`config.mk`:
```
export PLATFORM = asap7
export DESIGN_NAME = mem_port_arbiter
export DESIGN_NICKNAME = d
export VERILOG_FILES = /design/src/rtl/mem_arb_pkg.sv /design/src/rtl/arb_sat_counter.sv /design/src/rtl/mem_port_arbiter.sv
export SDC_FILE = /design/constraint.sdc
export NUM_CORES = 1
export LEC_CHECK = 0
export ABC_AREA = 1
export BUFFER_PORTS_ARGS = -buffer_cell BUFx4_ASAP7_75t_R
export CAP_MARGIN = 0
export CORE_MARGIN = 1
export CORE_UTILIZATION = 42
export CORNER = TC
export CTS_CLUSTER_DIAMETER = 20
export DETAILED_ROUTE_END_ITERATION = 16
export PLACE_DENSITY = 0.7
export SLEW_MARGIN = 20
export SYNTH_ARGS = -nofsm -noshare
export SYNTH_HDL_FRONTEND = slang
export SYNTH_HIERARCHICAL = 1
export SYNTH_MINIMUM_KEEP_SIZE = 0
export SYNTH_SLANG_ARGS = --single-unit
```
`constraint.sdc`:
```
# times in ps, capacitances in fF
create_clock -name CLK_IN -period 490 [get_ports CLK_IN]
set_input_delay 147 -clock CLK_IN [delete_from_list [all_inputs] [get_ports CLK_IN]]
set_output_delay 147 -clock CLK_IN [all_outputs]
set_load 5 [all_outputs]
```
`src/rtl/mem_arb_pkg.sv`:
```
// Shared definitions for the unified instruction/data memory port arbiter:
// FSM state encoding and default bus/counter widths.
package mem_arb_pkg;

    localparam int ARB_ADDR_W = 32;
    localparam int ARB_DATA_W = 32;
    localparam int ARB_CNT_W  = 16;

    typedef enum logic [1:0] {
        IDLE    = 2'd0,
        DM_BUSY = 2'd1,
        IF_BUSY = 2'd2
    } arb_state_t;

endpackage

```
`src/rtl/arb_sat_counter.sv`:
```
// Width-parameterised up-counter that sticks at all-ones, with count enable
// and synchronous clear (clear has priority).
module arb_sat_counter #(
    parameter int WIDTH = 16
) (
    input  logic             clk,
    input  logic             clr,
    input  logic             en,
    output logic [WIDTH-1:0] cnt
);

    localparam logic [WIDTH-1:0] ALL_ONES = {WIDTH{1'b1}};
    localparam logic [WIDTH-1:0] ONE      = {{(WIDTH-1){1'b0}}, 1'b1};

    logic [WIDTH-1:0] cnt_r;

    // Count register: clear, saturating increment, or hold.
    always_ff @(posedge clk) begin
        if (clr) begin
            cnt_r <= {WIDTH{1'b0}};
        end else if (en && (cnt_r != ALL_ONES)) begin
            cnt_r <= cnt_r + ONE;
        end else begin
            cnt_r <= cnt_r;
        end
    end

    assign cnt = cnt_r;

endmodule

```
`src/rtl/mem_port_arbiter.sv`:
```
// Fixed-priority (data over fetch) sequencer for a single shared memory port.
// Define MEM_ARB_STATS_EN to add saturating per-port stall-cycle counters.
module mem_port_arbiter
    import mem_arb_pkg::*;
#(
    parameter int ADDR_W = ARB_ADDR_W,
    parameter int DATA_W = ARB_DATA_W
`ifdef MEM_ARB_STATS_EN
    ,
    parameter int CNT_W  = ARB_CNT_W
`endif
) (
    input  logic              CLK_IN,
    input  logic              GLOBALRESET,
    input  logic              if_req_in,
    input  logic [ADDR_W-1:0] if_addr_in,
    output logic [DATA_W-1:0] if_rdata_out,
    output logic              if_ready_out,
    output logic              if_stall_out,
    input  logic              dm_read_in,
    input  logic              dm_write_in,
    input  logic [ADDR_W-1:0] dm_addr_in,
    input  logic [DATA_W-1:0] dm_wdata_in,
    output logic [DATA_W-1:0] dm_rdata_out,
    output logic              dm_ready_out,
    output logic              dm_stall_out,
    output logic              mem_en_out,
    output logic              mem_we_out,
    output logic [ADDR_W-1:0] mem_addr_out,
    output logic [DATA_W-1:0] mem_wdata_out,
    input  logic [DATA_W-1:0] mem_rdata_in,
    input  logic              mem_ack_in
`ifdef MEM_ARB_STATS_EN
    ,
    output logic [CNT_W-1:0]  if_stall_cnt_out,
    output logic [CNT_W-1:0]  dm_stall_cnt_out
`endif
);

    arb_state_t        state_r, state_s;
    logic              mem_en_r, mem_en_s;
    logic              mem_we_r, mem_we_s;
    logic [ADDR_W-1:0] mem_addr_r, mem_addr_s;
    logic [DATA_W-1:0] mem_wdata_r, mem_wdata_s;
    logic [DATA_W-1:0] if_rdata_r, if_rdata_s;
    logic [DATA_W-1:0] dm_rdata_r, dm_rdata_s;
    logic              if_ready_r, if_ready_s;
    logic              dm_ready_r, dm_ready_s;
    logic              if_stall_s, dm_stall_s;

    // A request whose ready pulse is showing is already served, so the stall
    // terms double as the grant candidates and block a duplicate re-issue.
    assign if_stall_s = if_req_in && !if_ready_r;
    assign dm_stall_s = (dm_read_in || dm_write_in) && !dm_ready_r;

    // Next-state and next registered-output logic.
    always_comb begin
        state_s     = state_r;
        mem_en_s    = mem_en_r;
        mem_we_s    = mem_we_r;
        mem_addr_s  = mem_addr_r;
        mem_wdata_s = mem_wdata_r;
        if_rdata_s  = if_rdata_r;
        dm_rdata_s  = dm_rdata_r;
        if_ready_s  = 1'b0;
        dm_ready_s  = 1'b0;
        case (state_r)
            IDLE: begin
                if (dm_stall_s) begin
                    state_s     = DM_BUSY;
                    mem_en_s    = 1'b1;
                    mem_we_s    = dm_write_in;
                    mem_addr_s  = dm_addr_in;
                    mem_wdata_s = dm_wdata_in;
                end else if (if_stall_s) begin
                    state_s    = IF_BUSY;
                    mem_en_s   = 1'b1;
                    mem_we_s   = 1'b0;
                    mem_addr_s = if_addr_in;
                end else begin
                    state_s = IDLE;
                end
            end
            DM_BUSY: begin
                if (mem_ack_in) begin
                    state_s    = IDLE;
                    mem_en_s   = 1'b0;
                    dm_ready_s = 1'b1;
                    if (!mem_we_r) begin
                        dm_rdata_s = mem_rdata_in;
                    end else begin
                        dm_rdata_s = dm_rdata_r;
                    end
                end else begin
                    state_s = DM_BUSY;
                end
            end
            IF_BUSY: begin
                if (mem_ack_in) begin
                    state_s    = IDLE;
                    mem_en_s   = 1'b0;
                    if_ready_s = 1'b1;
                    if_rdata_s = mem_rdata_in;
                end else begin
                    state_s = IF_BUSY;
                end
            end
            default: begin
                state_s  = IDLE;
                mem_en_s = 1'b0;
            end
        endcase
    end

    // State and output registers with synchronous active-low reset.
    always_ff @(posedge CLK_IN) begin
        if (!GLOBALRESET) begin
            state_r     <= IDLE;
            mem_en_r    <= 1'b0;
            mem_we_r    <= 1'b0;
            mem_addr_r  <= {ADDR_W{1'b0}};
            mem_wdata_r <= {DATA_W{1'b0}};
            if_rdata_r  <= {DATA_W{1'b0}};
            dm_rdata_r  <= {DATA_W{1'b0}};
            if_ready_r  <= 1'b0;
            dm_ready_r  <= 1'b0;
        end else begin
            state_r     <= state_s;
            mem_en_r    <= mem_en_s;
            mem_we_r    <= mem_we_s;
            mem_addr_r  <= mem_addr_s;
            mem_wdata_r <= mem_wdata_s;
            if_rdata_r  <= if_rdata_s;
            dm_rdata_r  <= dm_rdata_s;
            if_ready_r  <= if_ready_s;
            dm_ready_r  <= dm_ready_s;
        end
    end

    assign mem_en_out    = mem_en_r;
    assign mem_we_out    = mem_we_r;
    assign mem_addr_out  = mem_addr_r;
    assign mem_wdata_out = mem_wdata_r;
    assign if_rdata_out  = if_rdata_r;
    assign dm_rdata_out  = dm_rdata_r;
    assign if_ready_out  = if_ready_r;
    assign dm_ready_out  = dm_ready_r;
    assign if_stall_out  = if_stall_s;
    assign dm_stall_out  = dm_stall_s;

`ifdef MEM_ARB_STATS_EN
    arb_sat_counter #(.WIDTH(CNT_W)) u_if_stall_cnt (
        .clk (CLK_IN),
        .clr (!GLOBALRESET),
        .en  (if_stall_s),
        .cnt (if_stall_cnt_out)
    );

    arb_sat_counter #(.WIDTH(CNT_W)) u_dm_stall_cnt (
        .clk (CLK_IN),
        .clr (!GLOBALRESET),
        .en  (dm_stall_s),
        .cnt (dm_stall_cnt_out)
    );
`endif

endmodule

```
==> results of run 1 <==
[kinds of logic after synthesis]
kind of cell,count (synthesis),share of synthesized area [%]
flops,134,40.6
simple gates,208,19.0
buf+inv,259,13.7
compound gates,233,26.7
[worst paths after layout]
kind | endpoint | slack [ps] | cells after the start
setup / recovery | dm_stall_out | 110 | 4
hold / removal | if_rdata_out[22]$_SDFFE_PN0P_ | 67 | 2
setup reg to reg | mem_addr_out[27]$_SDFFE_PN0P_ | 183 | 6
hold reg to reg | if_rdata_out[22]$_SDFFE_PN0P_ | 67 | 2
[final cells by class]
type,count,area [µm²]
Fill cell,1268,93.2
Inverter,204,9.00
Timing Repair Buffer,282,29.0
Tap cell,110,3.21
Multi-Input combinational cell,441,43.9
Clock buffer,22,5.23
Sequential cell,134,39.1
Clock inverter,9,1.08
[sequential cells by signal, indices dropped and copies added, names as in the netlist, 2 cells and up]
signal / flops
mem_wdata_out: 32
if_rdata_out: 32
dm_rdata_out: 32
state_r: 2
mem_addr_out: 32
[report_power, final]
part | total [mW] | switching [mW] | internal, mW
Combinational | 0.294 | 0.173 | 0.121
Clock | 0.383 | 0.145 | 0.238
Sequential | 0.374 | 0.00803 | 0.366
Total | 1.05 | 0.326 | 0.725
[per-layer routing]
layer  wire, µm  track usage, %
M3          961            16.2
M4          249            5.50
M6            0               0
M5          157            4.15
M7            0               0
M2          897            21.0
[critical path: cells and delay by family]
family / cells / cell delay [ps]
AO/OA/AOI/OAI: 1 / 15
buffers and inverters: 3 / 70
[synthesized netlist by cell type]
library cell / count / area share (%)
OA21x2: 32 / 3.4
BUFx2: 50 / 3.8
NOR2x1: 67 / 6.1
INVx1: 202 / 9.2
BUFx4: 1 / 0.11
INVx2: 2 / 0.12
AO21x1: 35 / 3.2
OAI21x1: 98 / 12
AND3x1: 34 / 3.1
AND2x2: 2 / 0.18
DFFHQNx1: 134 / 41
AOI21x1: 68 / 8.2
BUFx3: 1 / 0.091
OR3x1: 35 / 3.2
NOR2x2: 1 / 0.15
NAND2x1: 69 / 6.3
BUFx6f: 3 / 0.45
[metrics by stage]
stage               cell area [µm²]  cells
floorplan                      96.2    834
global placement                124   1169
detailed placement              124   1169
CTS                             130   1200
global route                    131   1202
finish                          131   1202
==> flow_metrics.env, run 1 <==
export IMPL_clock_sinks=134
export IMPL_min_from="if_rdata_out[22]$_SDFFE_PN0P_"
export IMPL_hold_viol=0
export IMPL_clock_fmax_ghz=2.63
export IMPL_final_core_util_pct=58.3
export IMPL_numCtsBuffers=17
export IMPL_grt_pass1_wl_mm=3.60
export IMPL_required_ps=343
export IMPL_ys_ff_latch=134
export IMPL_cts_setup_buffers=0
export IMPL_slew_headroom_pct=24.0
export IMPL_die_y_um=17.1
export IMPL_drive_gt1_share_pct=32.2
export IMPL_clock_latency_ps=82
export IMPL_critPathKind="in2out"
export IMPL_start_kind="input port"
export IMPL_power_density_mw_per_mm2=8050
export IMPL_clk_pin_slew_ps=16
export IMPL_port_buffers=267
export IMPL_setup_tns_ps=0
export IMPL_pin_count=268
export IMPL_wl_per_cell_um=1.89
export IMPL_vias=7372
export IMPL_grt_start_max_net_pins=68
export IMPL_avgSynthCellArea_um2=0.115
export IMPL_worst_slew_pin_slew_ps=243
export IMPL_grt_usage_pct=9.43
export IMPL_worst_setup_path_end_kind="output pin"
export IMPL_syn_inst=834
export IMPL_synth_fp_nets=968
export IMPL_rsz0062_at_grt="false"
export IMPL_fin_crit_sh_pct=77.6
export IMPL_yosysWarnings=32
export IMPL_cts_tree="done"
export IMPL_gp_congestion=0.550
export IMPL_dr_pass1_iters=3
export IMPL_crit_fanout=3
export IMPL_skew_ps=4.33
export IMPL_cts_resized_gates=0
export IMPL_place_ws_ps=80.1
export IMPL_die_w_um=17.1
export IMPL_yosysSeqAreaShare_pct=40.6
export IMPL_startpoint="dm_write_in"
export IMPL_setup_viol=0
export IMPL_cp_data_arrival_time_ps=233
export IMPL_die_area_um2=294
export IMPL_final_common_cell="BUFx4"
export IMPL_status="finished clean"
export IMPL_start_util_pct=43.0
export IMPL_h_tree_depth=4
export IMPL_antenna_cells=0
export IMPL_power_mw=1.05
export IMPL_whs_ps=67.3
export IMPL_netlist_area_um2=96.2
export IMPL_crit_path_top_delay_cell="BUFx4"
export IMPL_cap_violations=0
export IMPL_cts_buffer_depth=2
export IMPL_cpPeakStageDelay_ps=32
export IMPL_core_um2=224
export IMPL_initialDrtViolationCount=132
export IMPL_mostFrequentLayoutCells="BUFx4 (268), INVx1 (200), DFFHQNx1 (134)"
export IMPL_ir_drop_v=0.00250
export IMPL_drt_antenna_violating_nets=0
export IMPL_area_delta_synth_final_pct=35.6
export IMPL_grt_pass1_vias=6944
export IMPL_cp_common_cell="BUFx4"
export IMPL_overflow=0
export IMPL_timing_final_ws_setup_ps=110
export IMPL_hp_class="reg2reg"
export IMPL_drt_wl_total_mm=2.27
export IMPL_avgViaCountPerCell=6.13
export IMPL_place_hpwl_mm=1.67
export IMPL_cp_cell_sequence="BUFx4 > OAI21x1 > INVx1 > BUFx4"
export IMPL_leakage_nw=125
export IMPL_yosysUniqueCellTypes=17
export IMPL_rows=55
export IMPL_finalCriticalPeriod_ps=380
export IMPL_cts_root_buf="BUFx4"
export IMPL_drc=0
export IMPL_r2r_start="dm_ready_out$_SDFF_PN0_"
export IMPL_drv_slew=0
export IMPL_final_nets=1214
export IMPL_postCtsHoldBufs=0
(Power assumes the default switching activity.)
==> run 2, diff against run 1 <==
Settings changed: PLACE_DENSITY 0.7 to 0.72.
Clock period 490 ps to 330 ps, I/O delays scaled along.
==> run 2 against run 1 <==
Register-to-register slack worse by 120 ps. Clock power up 53%. First-iteration DRC count grew 45%. Wire length up 0.57%. Sequential power up 48%. Critical path depth fell by 1. Global-route usage grew 0.15 points. Die area unchanged. Cell count is 0.67% higher. Clock-buffer cell count increased by 1. Sequential share of layout area decreased by 0.43 points. Largest cell class unchanged. Largest power group unchanged.
==> flow_metrics.env, run 2 (synthesized netlist as in run 1, its figures left out) <==
export IMPL_status="finished clean"
export IMPL_antenna_cells=0
export IMPL_pin_count=268
export IMPL_final_core_util_pct=59.2
export IMPL_mostFrequentLayoutCells="BUFx4 (267), INVx1 (200), DFFHQNx1 (134)"
export IMPL_cpPeakStageDelay_ps=67
export IMPL_crit_path_top_delay_cell="DFFHQNx1"
export IMPL_gp_congestion=0.551
export IMPL_drive_gt1_share_pct=32.7
export IMPL_drv_slew=0
export IMPL_grt_usage_pct=9.58
export IMPL_wl_m3_um=964
export IMPL_port_buffers=267
export IMPL_rsz0062_at_grt="false"
export IMPL_core_um2=224
export IMPL_leakage_nw=126
export IMPL_finalCriticalPeriod_ps=319
export IMPL_place_ws_ps=21.3
export IMPL_worst_slew_pin_slew_ps=155
export IMPL_slew_headroom_pct=51.5
export IMPL_clock_fmax_ghz=3.13
export IMPL_rows=55
export IMPL_clk_pin_slew_ps=19
export IMPL_grt_pass1_vias=6993
export IMPL_wl_m2_um=866
export IMPL_cp_cell_sequence="BUFx3 > INVx2 > BUFx4"
export IMPL_vias=7390
export IMPL_place_hpwl_mm=1.70
export IMPL_setup_viol=0
export IMPL_ir_drop_v=0.00496
export IMPL_avgViaCountPerCell=6.11
export IMPL_clock_latency_ps=84
export IMPL_critPathKind="reg2out"
export IMPL_start_kind="flip-flop"
export IMPL_wl_per_cell_um=1.88
export IMPL_drt_antenna_violating_nets=0
export IMPL_timing_final_ws_setup_ps=10.6
export IMPL_die_area_um2=294
export IMPL_stdcell_area_um2=132
export IMPL_required_ps=231
export IMPL_grt_start_max_net_pins=68
export IMPL_area_delta_synth_final_pct=37.6
export IMPL_clock_sinks=134
export IMPL_setup_tns_ps=0
export IMPL_die_w_um=17.1
export IMPL_final_nets=1221
export IMPL_drc=0
export IMPL_overflow=0
export IMPL_fin_crit_sh_pct=96.8
export IMPL_start_util_pct=43.0
export IMPL_hold_viol=0
export IMPL_cts_buffer_depth=2
export IMPL_cts_tree="done"
export IMPL_grt_pass1_wl_mm=3.62
export IMPL_h_tree_depth=4
export IMPL_numCtsBuffers=17
export IMPL_cts_root_buf="BUFx4"
export IMPL_wl_m4_um=280
export IMPL_skew_ps=6.64
export IMPL_dr_pass1_iters=4
export IMPL_initialDrtViolationCount=192
export IMPL_hp_class="in2reg"
export IMPL_power_density_mw_per_mm2=11900
export IMPL_worst_setup_path_end_kind="output pin"
export IMPL_die_y_um=17.1
export IMPL_cap_violations=0
export IMPL_cp_data_arrival_time_ps=220
export IMPL_final_common_cell="BUFx4"
export IMPL_drt_wl_total_mm=2.28
export IMPL_postCtsHoldBufs=0
export IMPL_placed_cell_area_um2=125
export IMPL_crit_fanout=3
[run 2: final timing paths]
| check | startpoint | end | slack (ps) | cells past startpoint |
|---|---|---|---|---|
| hold / removal | dm_wdata_in[30] | mem_wdata_out[30]$_SDFFE_PN0P_ | 43 | 3 |
| setup reg to reg | state_r[1]$_SDFF_PN0_ | if_rdata_out[4]$_SDFFE_PN0P_ | 60 | 4 |
| hold reg to reg | if_rdata_out[23]$_SDFFE_PN0P_ | if_rdata_out[23]$_SDFFE_PN0P_ | 67 | 2 |
| setup / recovery | dm_ready_out$_SDFF_PN0_ | dm_ready_out | 11 | 3 |
[run 2: power by group]
group | internal, mW | switching, mW
registers | 0.543 | 0.0119
logic | 0.182 | 0.258
clock network | 0.359 | 0.227
[run 2: repair_timing]
| action | CTS | global route |
|---|---|---|
| setup buffers | 1 | 2 |
| resized for setup | 0 | 1 |
| pin swaps | 0 | 0 |
| endpoints found under the setup margin | 1 | 1 |
[run 2: layout make-up]
class	count	area [µm²]
Fill cell	1229	91.3
Multi-Input combinational cell	441	43.9
Sequential cell	134	39.1
Timing Repair Buffer	289	29.8
Inverter	204	9.00
Clock buffer	23	5.31
Tap cell	110	3.21
Clock inverter	9	2.06
[run 2: worst max-delay path, delay by kind of cell (launching register included)]
| family | cells | cell delay (ps) |
|---|---|---|
| flip-flops | 1 | 67 |
| buffers and inverters | 3 | 67 |
[run 2: routing by layer]
layer  up-vias  track usage (%)  share of wire, %
M6           0                0                 0
M3         447             16.3                42
M1        3062                -                 -
M7           -                0                 0
M5           0             4.52               7.4
M2        3716             21.2                38
M4         165             5.65                12
[run 2: metrics by stage]
step	cells	hold slack [ps]	total power, mW
finish	1210	43.3	1.58
floorplan	834	76.3	0.871
global placement	1175	67.1	1.01
detailed placement	1175	67.3	1.01
global route	1210	37.7	1.63
CTS	1208	43.1	1.59
==> run 3, diff against run 2 <==
Settings changed: RECOVER_POWER set to 50.
==> run 3 against run 2 <==
Hold slack improved by 0.19 ps. Combinational power about the same. Wire length increased by 0.13%. Critical endpoint is now mem_wdata_out[13]$_SDFFE_PN0P_. Largest power group unchanged.
==> flow_metrics.env, run 3 (synthesized netlist as in run 1, its figures left out) <==
export IMPL_status="finished clean"
export IMPL_timing_final_ws_setup_ps=9.76
export IMPL_crit_fanout=32
export IMPL_grt_usage_pct=9.58
export IMPL_clk_pin_slew_ps=19
export IMPL_cts_buffer_depth=2
export IMPL_drv_slew=0
export IMPL_grt_start_max_net_pins=68
export IMPL_skew_ps=6.55
export IMPL_r2r_end="mem_wdata_out[13]$_SDFFE_PN0P_"
export IMPL_hp_class="in2reg"
export IMPL_reg2reg_slack_ps=10
export IMPL_startpoint="dm_ready_out$_SDFF_PN0_"
export IMPL_gp_congestion=0.551
export IMPL_antenna_cells=0
export IMPL_cts_root_buf="BUFx4"
export IMPL_cp_cell_sequence="OAI21x1 > BUFx2 > BUFx2 > NOR2x1 > BUFx2 > NAND2x1 > AOI21x1"
export IMPL_setup_tns_ps=0
export IMPL_wl_per_cell_um=1.89
export IMPL_reg2regPathDepth=7
export IMPL_dp_cells=1175
export IMPL_cp_common_cell="BUFx2"
export IMPL_die_y_um=17.1
export IMPL_worst_setup_path_end_kind="flip-flop"
export IMPL_die_area_um2=294
export IMPL_p_comb_share_pct=27.7
export IMPL_clock_fmax_ghz=3.12
export IMPL_place_hpwl_mm=1.70
export IMPL_mostFrequentLayoutCells="BUFx4 (267), INVx1 (201), DFFHQNx1 (134)"
export IMPL_start_util_pct=43.0
export IMPL_dr_pass1_iters=3
export IMPL_pin_count=268
export IMPL_crit_path_top_delay_cell="BUFx2"
export IMPL_port_buffers=267
export IMPL_start_kind="flip-flop"
export IMPL_clock_power_share_pct=37.1
export IMPL_critPathKind="reg2reg"
export IMPL_h_tree_depth=4
export IMPL_setup_viol=0
export IMPL_final_common_cell="BUFx4"
export IMPL_p_sw_share_pct=31.4
export IMPL_cpPeakStageDelay_ps=85
export IMPL_leakage_nw=125
export IMPL_numCtsBuffers=17
export IMPL_core_um2=224
export IMPL_r2r_start="dm_ready_out$_SDFF_PN0_"
export IMPL_cp_data_arrival_time_ps=387
export IMPL_clock_sinks=134
export IMPL_power_density_mw_per_mm2=12000
export IMPL_final_core_util_pct=59.0
export IMPL_p_int_mw=1.08
export IMPL_ir_drop_v=0.00495
export IMPL_final_cells=1210
export IMPL_grt_pass1_wl_mm=3.62
export IMPL_postCtsHoldBufs=0
export IMPL_vias=7364
export IMPL_overflow=0
export IMPL_drive_gt1_share_pct=32.5
export IMPL_initialDrtViolationCount=191
export IMPL_clock_latency_ps=84
export IMPL_place_ws_ps=21.3
export IMPL_area_delta_synth_final_pct=37.1
export IMPL_required_ps=397
export IMPL_drc=0
export IMPL_p_seq_share_pct=35.2
export IMPL_critPathCapture="mem_wdata_out[13]$_SDFFE_PN0P_"
export IMPL_die_w_um=17.1
export IMPL_cts_tree="done"
export IMPL_rsz0062_at_grt="false"
export IMPL_rows=55
export IMPL_drt_wl_total_mm=2.28
export IMPL_final_nets=1221
export IMPL_holdPathStages=3
export IMPL_finalCriticalPeriod_ps=320
export IMPL_num_fill_cells=1236
export IMPL_p_sw_mw=0.496
export IMPL_slew_headroom_pct=23.8
export IMPL_drt_antenna_violating_nets=0
export IMPL_power_mw=1.58
export IMPL_grt_pass1_vias=6993
export IMPL_fin_crit_sh_pct=97.0
export IMPL_cap_violations=0
export IMPL_worst_slew_pin_slew_ps=244
export IMPL_avgViaCountPerCell=6.09
export IMPL_hold_viol=0
## run 3: through the flow
stage | hold WS (ps) | instance area [µm²]
2_1_floorplan | 76.3 | 96.2
3_3_place_gp | 67.1 | 125
3_5_place_dp | 67.3 | 125
4_1_cts | 43.1 | 132
5_1_grt | 37.7 | 132
6_report | 43.5 | 132
## run 3: timing repair
item                                    CTS  global route
endpoints found under the hold margin     0             0
gates cloned                              0             0
setup buffers                             1             2
gates resized for setup                   0             1
endpoints found under the setup margin    1             1
## run 3: how the worst min path moves through the flow
stage / start / end / slack (ps)
after floorplan: state_r[1]$_SDFF_PN0_ / state_r[1]$_SDFF_PN0_ / 76
final: dm_wdata_in[30] / mem_wdata_out[30]$_SDFFE_PN0P_ / 44
after CTS: dm_wdata_in[30] / mem_wdata_out[30]$_SDFFE_PN0P_ / 43
after detailed placement: if_rdata_out[18]$_SDFFE_PN0P_ / if_rdata_out[18]$_SDFFE_PN0P_ / 67
after global placement: if_rdata_out[29]$_SDFFE_PN0P_ / if_rdata_out[29]$_SDFFE_PN0P_ / 67
after global routing: dm_wdata_in[9] / mem_wdata_out[9]$_SDFFE_PN0P_ / 38
## run 3: metal layers
metal	wire length, µm	share of wire, %	track usage [%]
M7	0	0	0
M6	0	0	0
M5	169	7.4	4.52
M4	274	12	5.65
M3	964	42	16.3
M2	874	38	21.2
## run 3: power groups by stage
stage          Sequential (mW)  Clock, mW  Combinational, mW
6_report                 0.555      0.586              0.437
3_3_place_gp             0.571          0              0.441
3_5_place_dp             0.571          0              0.442
4_1_cts                  0.556      0.592              0.444
5_1_grt                  0.556      0.609              0.458
2_1_floorplan            0.570          0              0.301
## run 3: critical path, delay by kind of cell (launching register included)
family	cells	cell delay (ps)
and+or+nand+nor	2	43
DFF	1	69
buffers and inverters	3	131
AOI/OAI and AO/OA	2	37
## run 3: area by class of cell
cell class	instances	area [µm²]	area share (%)
clock buffers	23	5.31	4.02
repair buffers	289	29.4	22.3
multi-input cells	441	43.9	33.3
clock inverters	9	2.06	1.56
inverters	204	8.98	6.81
flip-flops and latches	134	39.1	29.6
well taps	110	3.21	2.43
